File: config.mk
export PLATFORM = ihp-sg13g2
export DESIGN_NAME = alu_result_drain
export DESIGN_NICKNAME = d
export VERILOG_FILES = /design/src/rtl/alu_result_drain.sv
export SDC_FILE = /design/constraint.sdc
export NUM_CORES = 1
export LEC_CHECK = 0
export BUFFER_PORTS_ARGS = -buffer_cell sg13g2_buf_2
export CELL_PAD_IN_SITES_DETAIL_PLACEMENT = 0
export CELL_PAD_IN_SITES_GLOBAL_PLACEMENT = 1
export CORE_AREA = 17 17 234 237
export DETAILED_ROUTE_END_ITERATION = 16
export DIE_AREA = 0 0 251 254
export GPL_TIMING_DRIVEN = 1
export MAX_ROUTING_LAYER = Metal4
export PLACE_DENSITY_LB_ADDON = 0.1
export SLEW_MARGIN = 20
export SYNTH_ARGS = -nofsm -noshare
export SYNTH_HDL_FRONTEND = slang
export SYNTH_SLANG_ARGS = --single-unit
File: constraint.sdc
create_clock -name clk -period 1.53 [get_ports clk]
set_input_delay 0.306 -clock clk [delete_from_list [all_inputs] [get_ports clk]]
set_output_delay 0.306 -clock clk [all_outputs]
set_load 0.02 [all_outputs]
File: src/rtl/alu_result_drain.sv
// Downstream end of the ALU result path: buffers 64-bit results in a small FIFO and replays them
// onto the 32-bit register-file write bus (LO then HI for MUL/DIV), owning the HI/LO and zero flag.
module alu_result_drain #(
    parameter int DEPTH  = 2,
    parameter int DEST_W = 4
) (
    input  logic              clk,
    input  logic              rst_n,
    input  logic              flush,
    input  logic              in_valid,
    output logic              in_ready,
    input  logic [63:0]       in_result,
    input  logic [3:0]        in_op,
    input  logic [DEST_W-1:0] in_dest,
    output logic              out_valid,
    input  logic              out_ready,
    output logic [31:0]       out_data,
    output logic [DEST_W-1:0] out_dest,
    output logic              out_sel,
    output logic [31:0]       hi_q,
    output logic [31:0]       lo_q,
    output logic              zero_q,
    output logic              busy
);

    localparam int PTR_W = $clog2(DEPTH);
    localparam int CNT_W = $clog2(DEPTH + 1);
    localparam logic [3:0] OP_MUL = 4'b0101;
    localparam logic [3:0] OP_DIV = 4'b0110;

    typedef struct packed {
        logic [63:0]       result;
        logic [3:0]        op;
        logic [DEST_W-1:0] dest;
    } entry_t;

    typedef enum logic [1:0] {IDLE, BEAT_LO, BEAT_HI} state_t;

    entry_t             mem [DEPTH];
    entry_t             head;
    logic [PTR_W-1:0]   wr_ptr, rd_ptr;
    logic [CNT_W-1:0]   count, count_next;
    state_t             state, state_next;
    logic               head_wide;
    logic               push, fire, pop;

    assign head      = mem[rd_ptr];
    assign head_wide = (head.op == OP_MUL) || (head.op == OP_DIV);

    // Gating with rst_n keeps upstream stalled for the whole time reset is held.
    assign in_ready  = rst_n && (count != CNT_W'(DEPTH));
    assign busy      = (count != '0);
    assign out_valid = (state != IDLE);
    assign out_sel   = (state == BEAT_HI);
    assign out_data  = out_sel ? head.result[63:32] : head.result[31:0];
    assign out_dest  = head.dest;

    // Flush swallows any same-cycle push or write-bus handshake.
    assign push = in_valid && in_ready && !flush;
    assign fire = out_valid && out_ready && !flush;
    assign pop  = fire && (out_sel || !head_wide);

    // NOTE: every always_comb output gets a default first so no path leaves it unassigned (no latch).
    always_comb begin
        count_next = count;
        if (flush)
            count_next = '0;
        else if (push && !pop)
            count_next = count + 1'b1;
        else if (pop && !push)
            count_next = count - 1'b1;
    end

    always_comb begin
        state_next = state;
        case (state)
            IDLE:    if (count_next != '0) state_next = BEAT_LO;
            BEAT_LO: if (fire) begin
                         if (head_wide)
                             state_next = BEAT_HI;
                         else
                             state_next = (count_next != '0) ? BEAT_LO : IDLE;
                     end
            BEAT_HI: if (fire) state_next = (count_next != '0) ? BEAT_LO : IDLE;
            default: state_next = IDLE;
        endcase
        if (flush)
            state_next = IDLE;
    end

    // NOTE: sequential state uses non-blocking assignments so every flop samples pre-edge values.
    always_ff @(posedge clk or negedge rst_n) begin
        if (!rst_n) begin
            state  <= IDLE;
            count  <= '0;
            wr_ptr <= '0;
            rd_ptr <= '0;
        end else begin
            state <= state_next;
            count <= count_next;
            if (flush) begin
                wr_ptr <= '0;
                rd_ptr <= '0;
            end else begin
                if (push) wr_ptr <= wr_ptr + 1'b1;
                if (pop)  rd_ptr <= rd_ptr + 1'b1;
            end
        end
    end

    // NOTE: the storage array has no reset; count/pointers decide validity, so stale data is never seen.
    always_ff @(posedge clk) begin
        if (push)
            mem[wr_ptr] <= '{result: in_result, op: in_op, dest: in_dest};
    end

    // HI and LO are written together on the HI handshake only, so they never disagree.
    always_ff @(posedge clk or negedge rst_n) begin
        if (!rst_n) begin
            hi_q   <= '0;
            lo_q   <= '0;
            zero_q <= 1'b0;
        end else begin
            if (fire && out_sel) begin
                hi_q <= head.result[63:32];
                lo_q <= head.result[31:0];
            end
            if (pop)
                zero_q <= (head.result == 64'd0);
        end
    end

endmodule

# Word level (Yosys, flattened, before mapping)
# Memory sizes are Yosys's and may differ from the RTL's.
# Cells that the tools add are included.
[word_totals] regBits=71 ramBits=144 input_bits=77 out_inout_bits=105 elab_cells=60 mem_count=1
[classes] add_sub_neg=4 eq_ne=8 n_mux=17 reduce_logical=23
[memory_table] memory="mem" words=2 word_bits=72 read_ports=1 rd_clocked_by_memory_dff=0 write_ports=1 line_no="39" source="entry_t mem [DEPTH];"
[op_table] operator="64-bit logical NOT" count=1
[op_table] operator="32-bit two-way mux" count=1
[op_table] operator="2-bit two-way mux" count=8
[op_table] operator="2-bit nonzero test" count=5
[op_table] operator="1-bit logical AND" count=9
[op_table] operator="4-bit by 3-bit == test with 1-bit output (second input constant)" count=2
[op_table] operator="1-bit two-way mux" count=7
[op_table] operator="3-bit inequality test (second input constant)" count=2
[op_table] operator="2-bit case mux with 3 select lines" count=1
[op_table] operator="1-bit logical NOT" count=4
[op_table] operator="3-bit by 2-bit inequality test with 1-bit output (second input constant)" count=1
[op_table] operator="3-bit AND reduction" count=1
[op_table] operator="1-bit adder (second input constant)" count=2
[op_table] operator="2-bit by 1-bit adder with 2-bit output (second input constant)" count=1
[op_table] operator="2-bit by 1-bit == test with 1-bit output (second input constant)" count=1
[op_table] operator="2-bit == test (second input constant)" count=1
[op_table] operator="2-bit logical NOT" count=1
[op_table] operator="1-bit logical OR" count=2
[op_table] operator="2-bit inequality test (second input constant)" count=1
[op_table] operator="2-bit by 1-bit subtractor with 2-bit output (second input constant)" count=1

# Longest topological paths before layout
# Gate-level depths: netlist of the first run.
# An unclocked memory read counts as a cell.
[logic_depth] word_depth=16 ltp_mapped=8 mapped_depth_nobuf=6

# Least setup slack after synthesis of the first run
# Ideal clock, no wire load.
[synth_timing] kind="register to output" from="register rd_ptr" to="output out_data[0]" arrival_ns=0.943 required_time_ns=1.224 path_slack_ns=0.281 path_stages_with_launch=5 n_path_buf=3 path_cell_list="dfrbpq_1 -> buf_8 -> buf_1 -> buf_2 -> mux4_1"
[synth_via] elab_chain_len=2
[synth_rtl] element="start, declared" line_no="41" source="logic [PTR_W-1:0] wr_ptr, rd_ptr;"
[synth_rtl] element="start signal, assigned" line_no="106" source="if (pop) rd_ptr <= rd_ptr + 1'b1;"
[synth_rtl] element="memory 2 x 72 bit"
[synth_rtl] element="32-bit two-way mux" line_no="55" source="assign out_data = out_sel ? head.result[63:32] : head.result[31:0];"
[synth_rtl] element="end, declared" line_no="17" source="output logic [31:0] out_data,"
# Every way passes these cells.

# Worst setup path in the final report of the first run
[layout_timing] from="register rd_ptr" to="output out_data[15]"
# The elaborated chain is that of the path after synthesis.

==> results of run 1 <==
[path summary, 6_finish.rpt]
| kind | start | end | slack [ps] | cells past startpoint |
|---|---|---|---|---|
| worst max-delay path | rd_ptr | out_data[15] | 50 | 4 |
| worst min register to register | zero_q | zero_q | 290 | 2 |
| max in group asynchronous | rst_n | hi_q[26] | 460 | 5 |
| worst min-delay path | in_result[39] | mem[1][47] | 200 | 2 |
| worst max register to register | count[0] | mem[0][14] | 160 | 6 |
| min in group asynchronous | rst_n | hi_q[3] | 330 | 2 |
[cell usage in the layout, fill, tap and decap left out, drive strengths merged]
cell,count
and3,2
nand3b,1
mux2,149
a22oi,1
nor2,74
xor2,3
nand2b,1
nor4,34
nand3,5
and2,5
or3,1
or2,2
o21ai,6
tiehi,144
a21oi,131
dfrbpq,215
xnor2,3
inv,6
nor3,2
buf,358
nand2,7
and4,2
mux4,32
nand4,9
a221oi,3
nor2b,68
[area by class of cell]
class	count	area [um^2]
Fill cell	2633	23100
Sequential cell	215	10500
Multi-Input combinational cell	541	7230
Timing Repair Buffer	325	3270
Clock buffer	33	1390
Tie cell	144	1050
Inverter	5	27.2
Clock inverter	1	5.44
[metal layers]
layer	routed length, um	vias to the layer above	share of wire, %
Metal4	116	0	0.29
Metal2	21500	3200	53
Metal5	0	-	0
Metal1	-	3925	-
Metal3	18900	24	47
[per-stage QoR]
step,worst slack (ps),TNS [ps],cells,hold WS (ps)
floorplan,281,0,966,299
global placement,47.9,0,1214,291
detailed placement,24.9,0,1218,287
CTS,2.31,0,1256,172
global route,-37.0,-350,1264,167
finish,52.4,0,1264,200
[where the power goes]
| group | internal (mW) | switching, mW | total [mW] |
|---|---|---|---|
| registers | 10.4 | 1.21 | 11.6 |
| clock network | 2.88 | 1.62 | 4.50 |
| logic | 2.62 | 2.23 | 4.86 |
[critical path, cell delays in order, from the launching register on]
cell and delay [ps]:
dfrbpq_2 250, buf_8 120, buf_4 120, mux4_1 260, buf_2 120
[flip-flops by register name, summed over array words and instances (netlist names)]
| register | cells |
|---|---|
| mem | 144 |
| hi_q | 32 |
| lo_q | 32 |
| count | 2 |
| state | 2 |
| rd_ptr | 1 |
| wr_ptr | 1 |
| zero_q | 1 |
[timing repair]
item | 4_1_cts | 5_1_grt
gates resized for setup | 12 | 21
pin swaps | 0 | 0
endpoints found under the setup margin | 35 | 35
setup buffers | 4 | 8
[cells by family after synthesis]
| logic type | share of synthesized area, % |
|---|---|
| AOI/OAI and AO/OA | 6.98 |
| xor gates and xnor gates | 0.469 |
| buffers and inverters | 4.49 |
| DFF | 56.7 |
| muxes | 21.1 |
| other | 0.0390 |
| and+or+nand+nor | 10.2 |
==> qor.csv, run 1 <==
stage,metric,value,unit
worst_hold_path,type of the tightest min-delay check,primary input to register,
worst_setup_path,Crit Path Max Fanout,7,
clock_network,H-tree levels,2,
pwr,total power,20.9,mW
drt,Iteration-0 DRC Markers,307,
floorplan,core area,46600,um^2
global_routing,vias in the first global route,8012,
floorplan,# rows,57,
placed_design,post-place instance area,21800,um^2
clock_network,Root Buffer,buf_8,
clock_network,CTS Buffer Depth,3,
floorplan,Tap Count,0,
clock_network,worst skew pair latency,300,ps
placed_design,PortBufs,181,
worst_setup_path,CP Capture Type,output port,
worst_setup_path,"Data arrival, critical path",1170,ps
logic_synthesis,mapped cell area,18600,um^2
finish,"Net count, final",1341,
worst_setup_path,Required @ worst endpoint,1220,ps
pwr,Lkg Pwr,1600,nW
drt,via/cell ratio,5.66,
logic_synthesis,top post-synthesis cells by area,"dfrbpq_1 57%, mux2_1 14%, mux4_1 6.6%, a21oi_1 6.4%, nor2b_1 3.3%",
floorplan,die height,254,um
timing,"Hold Vio Cnt, Final",0,
logic_synthesis,synth warn,1,
timing,fin crit period,1480,ps
drt,Pre-antenna DRT Iters,4,
global_routing,Metal3 Use GR,14.2,%
floorplan,die area,63800,um^2
drt,"antenna viol nets, final",0,
drt,DRC violations left,0,
drt,Final Routed Wirelength,40500,um
finish,post-route cell area,23500,um^2
global_routing,GR Util All Layers,11.3,%
global_routing,first-pass GRT wire length,59700,um
worst_setup_path,Startpoint Class,register,
logic_synthesis,number of synthesized register bits,215,
global_routing,GR peak layer,Metal2,
finish,"Core Util, Final",50.4,%
logic_synthesis,post-synthesis sequential area ratio,56.7,%
timing,fmax,677,MHz
placed_design,dpl hpwl,32200,um
logic_synthesis,top_reg_cell synth,dfrbpq_1,
pwr,PwrDens,891,nW/um^2
global_routing,largest net degree at the start of global routing,9,
finish,ANT cells,0,
drt,wire per inst,32.1,um
clock_network,hold buffers post-CTS,0,
logic_synthesis,synth unique cells,33,
floorplan,Initial Util,39.8,%
placed_design,GP Congestion,0.619,
floorplan,Die W,251,um
clock_network,CTS sink count,215,
logic_synthesis,Syn Area/Cell,22.6,um^2
timing,"Setup violations, final",0,
drt,total number of vias,7149,
timing,max-fanout violation count,0,
logic_synthesis,commonest cells in the synthesized netlist,"215 x dfrbpq_1, 148 x mux2_1, 131 x a21oi_1",
finish,layout cell share with drive strength beyond 1,21.9,%
global_routing,initial antenna violation count,0,
logic_synthesis,biggest area consumer among synthesized cells,dfrbpq_1,
timing,Setup Skew,12.1,ps
timing,Tcrit/Tclk final,96.6,%
logic_synthesis,Mapped Cells,823,
outcome,status,"finished, final reports clean",
clock_network,clk slew on worst S/H paths,30,ps
global_routing,Metal2 Track Usage GR,19.0,%
clock_network,CTS tree,built,
finish,Layout area overhead,26.5,%
logic_synthesis,Synth top area share,56.7,%
global_routing,Metal4 GRT Util,0,%
timing,Tightest Pin Transition,326,ps
global_routing,grt ovf,0,
worst_setup_path,kind of critical path,register to output port,
logic_synthesis,"count leader, synth",dfrbpq_1,
timing,Max-slew headroom,87.0,%
clock_network,Num CTS Buffers,32,
timing,unrepaired setup endpoints after global routing,true,
pwr,VDD IR max,11600,uV
floorplan,Top Ports,182,
timing,Final Max Slew Viols,0,
job,total of max-cap violations,0,
No activity file was read; power rests on OpenSTA's default activity.
==> run 2, diff against run 1 <==
- ABC_AREA: unset -> 1
- CORE_AREA: 17 17 234 237 -> 17 17 232 235
- DIE_AREA: 0 0 251 254 -> 0 0 249 252
==> run 2 against run 1 <==
  * The flow now finishes with violations (setup timing)
  * Sequential cell count did not move
  * Setup slack worse by 100 ps
  * Sequential share of layout area decreased by 1.4 points
  * Non-clock buffer count increased by 85
  * Die area shrank 1.6%
  * Sequential power rose by 3%
  * Fmax shrank 6.4%
  * Clock-buffer cell count is the same
  * Worst hold slack worse by 8.7 ps
  * Register-to-register slack got worse by 160 ps
  * Critical endpoint is now out_data[26]
==> qor.csv, run 2 <==
stage,metric,value,unit,change
timing,Setup Skew,9.23,ps,was 12.1 ps
pwr,switching pwr,5.77,mW,was 5.06 mW
logic_synthesis,top_reg_cell synth,dfrbpq_1,,unchanged
logic_synthesis,biggest area consumer among synthesized cells,dfrbpq_1,,unchanged
placed_design,dpl hpwl,32000,um,was 32200 um
logic_synthesis,Syn Area/Cell,16.7,um^2,was 22.6 um^2
logic_synthesis,mapped cell area,18300,um^2,was 18600 um^2
drt,Iteration-0 DRC Markers,292,,was 307
clock_network,clk slew on worst S/H paths,30,ps,about the same
worst_setup_path,CP Capture Type,output port,,unchanged
timing,max-fanout violation count,0,,unchanged
global_routing,first-pass GRT wire length,61200,um,was 59700 um
global_routing,GR Util All Layers,11.5,%,was 11.3%
outcome,status,finished with violations,,"was finished, final reports clean"
drt,"antenna viol nets, final",0,,unchanged
finish,layout cell share with drive strength beyond 1,22.9,%,was 21.9%
finish,post-route cell area,24300,um^2,was 23500 um^2
worst_setup_path,Crit path depth,9,,was 4
worst_setup_path,Critical R2R Launch,rd_ptr,,was count[0]
global_routing,grt ovf,0,,unchanged
clock_network,CTS sink count,215,,unchanged
placed_design,GP Congestion,0.658,,was 0.619
worst_setup_path,Crit Path Max Fanout,8,,was 7
clock_network,hold buffers post-CTS,0,,unchanged
floorplan,Die W,249,um,was 251 um
drt,wire per inst,24.9,um,was 32.1 um
timing,Tcrit/Tclk final,103,%,was 96.6%
logic_synthesis,synth warn,1,,unchanged
clock_network,H-tree levels,2,,unchanged
timing,Tightest Pin Transition,282,ps,was 326 ps
logic_synthesis,mux share of post-synthesis cell area,1.29,%,was 21.1%
worst_setup_path,"Data arrival, critical path",1270,ps,was 1170 ps
pwr,clock power share,20.0,%,was 21.5%
timing,Setup WS post-layout,-49.4,ps,was 52.4 ps
timing,hold slack final,192,ps,was 200 ps
job,total of max-cap violations,0,,unchanged
logic_synthesis,post-synthesis xor/xnor area fraction,0.238,%,was 0.469%
finish,"commonest non-fill, non-tap cell in the layout",buf_2,,was dfrbpq_1
finish,Regs by FF count,"mem: 144 flops, hi_q: 32 flops, lo_q: 32 flops",,unchanged
logic_synthesis,number of synthesized register bits,215,,unchanged
clock_network,CTS Buffer Depth,3,,unchanged
finish,Post-Layout Cell Count,1610,,was 1264
global_routing,largest net degree at the start of global routing,9,,unchanged
clock_network,worst skew pair latency,300,ps,about the same
worst_setup_path,CP most frequent cell,buf_2,,
drt,Final Routed Wirelength,40100,um,was 40500 um
outcome,failing checks,setup timing,,
pwr,Gate power share,26.9,%,was 23.2%
finish,ANT cells,0,,unchanged
placed_design,post-place instance area,21800,um^2,about the same
global_routing,initial antenna violation count,0,,unchanged
finish,Fill cells,2672,,was 2633
drt,Pre-antenna DRT Iters,4,,unchanged
worst_setup_path,Worst path max stage delay,200,ps,was 260 ps
pwr,Lkg Pwr,1530,nW,was 1600 nW
logic_synthesis,largest family of logic cells by synthesized area,simple AND/OR/NAND/NOR gates,,was multiplexers
logic_synthesis,commonest cells in the synthesized netlist,"215 x dfrbpq_1, 169 x a21oi_1, 139 x nor2_1",,"was 215 x dfrbpq_1, 148 x mux2_1, 131 x a21oi_1"
floorplan,die height,252,um,was 254 um
worst_setup_path,kind of critical path,register to output port,,unchanged
drt,total number of vias,8392,,was 7149
floorplan,Tap Count,0,,unchanged
clock_network,CTS tree,built,,unchanged
finish,Top reg by flops,mem,,unchanged
finish,Layout area overhead,32.8,%,was 26.5%
worst_setup_path,slowest cell on the critical path,dfrbpq_2,,was mux4_1
finish,"Core Util, Final",52.5,%,was 50.4%
finish,most frequent cells in the layout,"224 x buf_2, 212 x dfrbpq_1, 144 x tiehi, 143 x a21oi_1, 138 x nor2_1",,"was 212 x dfrbpq_1, 195 x buf_2, 148 x mux2_1, 144 x tiehi, 131 x a21oi_1"
floorplan,core area,46200,um^2,was 46600 um^2
worst_setup_path,Bufs and invs on worst path,6,,was 3
floorplan,die area,62700,um^2,was 63800 um^2
worst_setup_path,FF-to-FF path depth,10,,was 6
worst_setup_path,r2r setup slk,0,ps,was 160 ps
logic_synthesis,top post-synthesis cells by area,"dfrbpq_1 58%, a21oi_1 8.4%, o21ai_1 6.6%, nor2_1 5.5%, nand2_1 4.9%",,"was dfrbpq_1 57%, mux2_1 14%, mux4_1 6.6%, a21oi_1 6.4%, nor2b_1 3.3%"
placed_design,PortBufs,181,,unchanged
finish,"Net count, final",1687,,was 1341
logic_synthesis,synth unique cells,32,,was 33
floorplan,Top Ports,182,,unchanged
pwr,Internal,16.7,mW,was 15.9 mW
timing,fin crit period,1580,ps,was 1480 ps
clock_network,Root Buffer,buf_8,,unchanged
finish,number of flip-flops in the largest register,144,,unchanged
worst_setup_path,Startpoint Class,register,,unchanged
logic_synthesis,Synth top area share,57.7,%,was 56.7%
timing,"Hold Vio Cnt, Final",0,,unchanged
drt,DRC violations left,0,,unchanged
worst_setup_path,reg2reg end,zero_q,,was mem[0][14]
clock_network,Num CTS Buffers,32,,unchanged
logic_synthesis,"count leader, synth",dfrbpq_1,,unchanged
placed_design,placed instance count,1522,,was 1218
timing,Max-slew headroom,88.7,%,was 87.0%
global_routing,vias in the first global route,9066,,was 8012
logic_synthesis,Simple-Gate Fraction of Synth Area,15.9,%,was 10.2%
timing,Final Max Slew Viols,0,,unchanged
worst_setup_path,Required @ worst endpoint,1220,ps,about the same
logic_synthesis,Mapped Cells,1096,,was 823
pwr,Sw Share,25.7,%,was 24.2%
logic_synthesis,Compound-Gate Fraction of Synth Area,15.1,%,was 6.98%
worst_setup_path,Setup crit end,out_data[26],,was out_data[15]
pwr,PwrDens,927,nW/um^2,was 891 nW/um^2
worst_hold_path,type of the tightest min-delay check,primary input to register,,unchanged
timing,"Setup violations, final",15,,was 0
placed_design,"worst slack, placed",-141,ps,was 24.9 ps
floorplan,# rows,57,,unchanged
floorplan,Initial Util,39.5,%,was 39.8%
timing,unrepaired setup endpoints after global routing,true,,unchanged
worst_setup_path,crit path from,rd_ptr,,unchanged
pwr,Flop pwr share,53.2,%,was 55.3%
worst_setup_path,critical-path cell list,buf_8 -> inv_16 -> buf_2 -> buf_16 -> nand2b_1 -> o21ai_1 -> buf_2 -> o21ai_1 -> buf_2,,was buf_8 -> buf_4 -> mux4_1 -> buf_2
pwr,VDD IR max,27400,uV,was 11600 uV
timing,fmax,633,MHz,was 677 MHz
logic_synthesis,post-synthesis sequential area ratio,57.7,%,was 56.7%
worst_hold_path,hold depth,3,,was 2
worst_setup_path,critical path's top delay family,buffers and inverters,,unchanged
drt,via/cell ratio,5.21,,was 5.66
==> run 2: cell types whose count changed after synthesis, moves of 65 or more <==
cell     change
mux2_1     -135
o21ai_1    +126
inv_1      +118
nand2_1    +116
nor2_1      +66
nor2b_1     -65
==> run 2: metrics by stage <==
stage               setup TNS (ps)  total power, mW
CTS                          -1400             22.4
global placement             -26.0             17.5
finish                        -406             22.5
global route                 -4040             23.7
floorplan                        0             15.1
detailed placement            -872             17.5
==> run 2: logic make-up (layout without fill, tap and decap cells) <==
logic type,Yosys count,after routing
flip-flops,215,215
other,1,144
AO/OA/AOI/OAI,303,303
buffers and inverters,199,570
AND/OR/NAND/NOR,362,362
XOR/XNOR,3,3
multiplexers,13,13
==> run 2: final cells by class <==
class	count	area, um^2	share of cell area, %
flip-flops and latches	215	10500	43.4
multi-input cells	681	6110	25.2
repair buffers	410	4450	18.4
clock buffers	33	1390	5.72
tie cells	144	1050	4.31
inverters	126	720	2.97
clock inverters	1	5.44	0.0224
==> run 2: what timing repair did <==
| action | 4_1_cts | 5_1_grt |
|---|---|---|
| setup buffers | 31 | 32 |
| gates resized for setup | 67 | 48 |
| pin swaps | 28 | 25 |
| setup endpoints to repair | 37 | 43 |
==> run 2: routing by layer <==
layer,vias up,wire [um],track usage (%)
Metal5,-,0,-
Metal4,0,586,0.170
Metal3,52,18700,14.2
Metal2,3732,20800,19.4
Metal1,4608,-,-
==> run 2: power groups by stage <==
stage,combinational [mW],sequential (mW),clock (mW)
5_1_grt,6.72,12.2,4.79
4_1_cts,5.85,12.0,4.57
6_report,6.04,12.0,4.49
3_3_place_gp,5.46,12.0,0
2_1_floorplan,2.95,12.2,0
3_5_place_dp,5.51,12.0,0
==> run 2: how the worst min path moves through the flow <==
| stage | from | endpoint | slack [ps] |
|---|---|---|---|
| 2_1_floorplan | mem[1][7] | mem[1][7] | 270 |
| 3_3_place_gp | mem[1][62] | mem[1][62] | 280 |
| 3_5_place_dp | mem[1][62] | mem[1][62] | 280 |
| 4_1_cts | in_result[20] | mem[0][28] | 170 |
| 5_1_grt | in_result[20] | mem[1][28] | 160 |
| 6_report | in_result[20] | mem[0][28] | 190 |
==> run 2: worst min-delay path: stages <==
cell	delay, ps
buf_2	60
inv_1	40
a21oi_1	50
==> run 3, diff against run 2 <==
==> constraint.sdc (replaced) <==
create_clock -name clk -period 1.53 [get_ports clk]
set_input_delay 0 -clock clk [delete_from_list [all_inputs] [get_ports clk]]
set_output_delay 0 -clock clk [all_outputs]
set_load 0.02 [all_outputs]
==> run 3 against run 2 <==
  * The run now ends clean
  * Die area unchanged
  * Final cell count rose by 2.0%
  * Sequential power barely moved
  * Clock power about the same
  * Global-route usage is 0.18 points higher
  * Largest cell class unchanged
  * Largest power group unchanged
==> qor.csv, run 3 (synthesis gave the netlist of run 2 again) <==
stage,metric,value,unit,change
placed_design,GP Congestion,0.655,,was 0.658
finish,"commonest non-fill, non-tap cell in the layout",dfrbpq_1,,was buf_2
global_routing,first-pass GRT wire length,62100,um,was 61200 um
global_routing,GR Util All Layers,11.7,%,was 11.5%
worst_setup_path,FF-to-FF path depth,10,,unchanged
drt,WL Metal2,21800,um,was 20800 um
finish,most frequent cells in the layout,"215 x dfrbpq_1, 214 x buf_2, 165 x a21oi_1, 144 x tiehi, 140 x buf_1",,"was 224 x buf_2, 212 x dfrbpq_1, 144 x tiehi, 143 x a21oi_1, 138 x nor2_1"
finish,ANT cells,0,,unchanged
placed_design,dpl hpwl,32300,um,was 32000 um
pwr,Gate power share,25.1,%,was 26.9%
drt,"antenna viol nets, final",0,,unchanged
placed_design,"worst slack, placed",-15.6,ps,was -141 ps
clock_network,Num CTS Buffers,32,,unchanged
timing,"Setup violations, final",0,,was 15
finish,"Net count, final",1720,,was 1687
pwr,Flop pwr share,54.3,%,was 53.2%
floorplan,Initial Util,39.5,%,unchanged
placed_design,PortBufs,181,,unchanged
drt,Final Routed Wirelength,40500,um,was 40100 um
drt,Pre-antenna DRT Iters,4,,unchanged
drt,wire per inst,24.7,um,was 24.9 um
floorplan,die height,252,um,unchanged
pwr,Sw Share,25.7,%,about the same
pwr,Lkg Pwr,1520,nW,was 1530 nW
floorplan,core area,46200,um^2,unchanged
worst_setup_path,crit path from,rd_ptr,,unchanged
finish,layout cell share with drive strength beyond 1,17.3,%,was 22.9%
drt,total number of vias,8502,,was 8392
job,total of max-cap violations,0,,unchanged
global_routing,initial antenna violation count,0,,unchanged
clock_network,H-tree levels,2,,unchanged
clock_network,worst skew pair latency,300,ps,about the same
clock_network,CTS Buffer Depth,3,,unchanged
timing,Final Max Slew Viols,0,,unchanged
drt,Metal3 wire len,18300,um,was 18700 um
outcome,status,"finished, final reports clean",,was finished with violations
pwr,VDD IR max,11200,uV,was 27400 uV
pwr,clock power share,20.5,%,was 20.0%
clock_network,clk slew on worst S/H paths,30,ps,about the same
timing,"Hold Vio Cnt, Final",0,,unchanged
worst_hold_path,Worst Min Path Start,rst_n,,was in_result[20]
worst_setup_path,CP Capture Type,register,,was output port
pwr,total power,22.0,mW,was 22.5 mW
drt,via/cell ratio,5.17,,was 5.21
drt,routed wire length on Metal4,416,um,was 586 um
timing,Tcrit/Tclk final,94.3,%,was 103%
timing,fin crit period,1440,ps,was 1580 ps
floorplan,# rows,57,,unchanged
finish,Top reg by flops,mem,,unchanged
drt,DRC violations left,0,,unchanged
worst_setup_path,Crit Path Max Fanout,8,,unchanged
clock_network,Root Buffer,buf_8,,unchanged
worst_setup_path,Required @ worst endpoint,1700,ps,was 1220 ps
timing,Setup WS post-layout,86.6,ps,was -49.4 ps
floorplan,Tap Count,0,,unchanged
worst_setup_path,"Data arrival, critical path",1620,ps,was 1270 ps
drt,Iteration-0 DRC Markers,279,,was 292
worst_setup_path,Critical R2R Launch,rd_ptr,,unchanged
finish,Post-Layout Cell Count,1643,,was 1610
timing,unrepaired setup endpoints after global routing,true,,unchanged
pwr,switching pwr,5.64,mW,was 5.77 mW
pwr,PwrDens,912,nW/um^2,was 927 nW/um^2
timing,Max-slew headroom,88.3,%,was 88.7%
finish,number of flip-flops in the largest register,144,,unchanged
floorplan,Die W,249,um,unchanged
worst_hold_path,hold depth,5,,was 3
finish,Layout area overhead,32.0,%,was 32.8%
finish,Regs by FF count,"mem: 144 flops, hi_q: 32 flops, lo_q: 32 flops",,unchanged
clock_network,CTS tree,built,,unchanged
global_routing,largest net degree at the start of global routing,9,,unchanged
global_routing,grt ovf,0,,unchanged
clock_network,CTS sink count,215,,unchanged
floorplan,die area,62700,um^2,unchanged
floorplan,Top Ports,182,,unchanged
timing,fmax,693,MHz,was 633 MHz
placed_design,placed instance count,1529,,was 1522
global_routing,vias in the first global route,9230,,was 9066
timing,Tightest Pin Transition,294,ps,was 282 ps
timing,Setup Skew,7.28,ps,was 9.23 ps
timing,max-fanout violation count,0,,unchanged
worst_hold_path,type of the tightest min-delay check,primary input to register,,unchanged
worst_setup_path,kind of critical path,register to register,,was register to output port
worst_setup_path,Startpoint Class,register,,unchanged
finish,Fill cells,2684,,was 2672
pwr,Internal,16.3,mW,was 16.7 mW
-- run 3: cell count changes in the layout (fill, tap and decap cells not counted), moves of 4 or more --
cell | before | now
a21oi_1 | 143 | 165
buf_2 | 224 | 214
dlygate4sd3_1 | 0 | 75
buf_8 | 42 | 11
buf_4 | 12 | 8
a21oi_2 | 27 | 5
buf_16 | 38 | 28
buf_1 | 127 | 140
-- run 3: cell type report --
cell class	instances	area (um^2)	area share [%]
timing repair buffer	443	4440	18.4
sequential	215	10500	43.7
inverter	126	719	2.98
clock buffer	33	1390	5.76
clock inverter	1	5.44	0.0226
multi-input combinational	681	5970	24.8
tie	144	1050	4.34
-- run 3: through the flow --
| step | cell area [um^2] | util (%) | hold slack (ps) | setup TNS (ps) |
|---|---|---|---|---|
| CTS | 24000 | 51.9 | 78.1 | 0 |
| floorplan | 19300 | - | 97.0 | 0 |
| finish | 24100 | 52.1 | 87.2 | 0 |
| global route | 24100 | 52.1 | 103 | -22.0 |
| detailed placement | 21400 | 46.2 | 191 | -15.6 |
| global placement | 21400 | 46.2 | 187 | -18.4 |
-- run 3: worst max-delay path, cell delays in order, from the launching register on --
cell and delay [ps]:
dfrbpq_1 200, buf_8 100, inv_16 30, buf_8 80, buf_2 120, o21ai_1 220
nand4_1 160, nor2_1 100, nor2b_2 130, nand4_1 110, o21ai_1 50
-- run 3: worst paths after layout --
check / endpoint / slack [ps]
worst max-delay path: zero_q / 90
min in group asynchronous: lo_q[1] / 140
max in group asynchronous: lo_q[15] / 760
worst min register to register: mem[1][2] / 290
worst min-delay path: wr_ptr / 90
worst max register to register: zero_q / 90
-- run 3: power by group through the flow --
| stage | clock network, mW | logic [mW] | registers [mW] |
|---|---|---|---|
| after floorplan | 0 | 2.95 | 12.2 |
| final | 4.52 | 5.52 | 11.9 |
| after global placement | 0 | 5.38 | 12.0 |
| after detailed placement | 0 | 5.43 | 12.0 |
| after CTS | 4.57 | 5.58 | 12.0 |
| after global routing | 4.77 | 6.20 | 12.1 |
-- run 3: metal layers --
metal | up-vias | GRT usage [%] | share of wire (%)
Metal4 | 0 | 0 | 1.0
Metal2 | 3792 | 20.3 | 54
Metal3 | 44 | 14.1 | 45
Metal1 | 4666 | - | -
Metal5 | - | - | 0
-- run 3: timing repair --
item,in CTS,in global routing
hold endpoints to repair,146,0
gates cloned,0,0
gates resized for setup,2,19
hold buffers,75,0
endpoints found under the setup margin,1,50
pin swaps,3,10
setup buffers,0,5
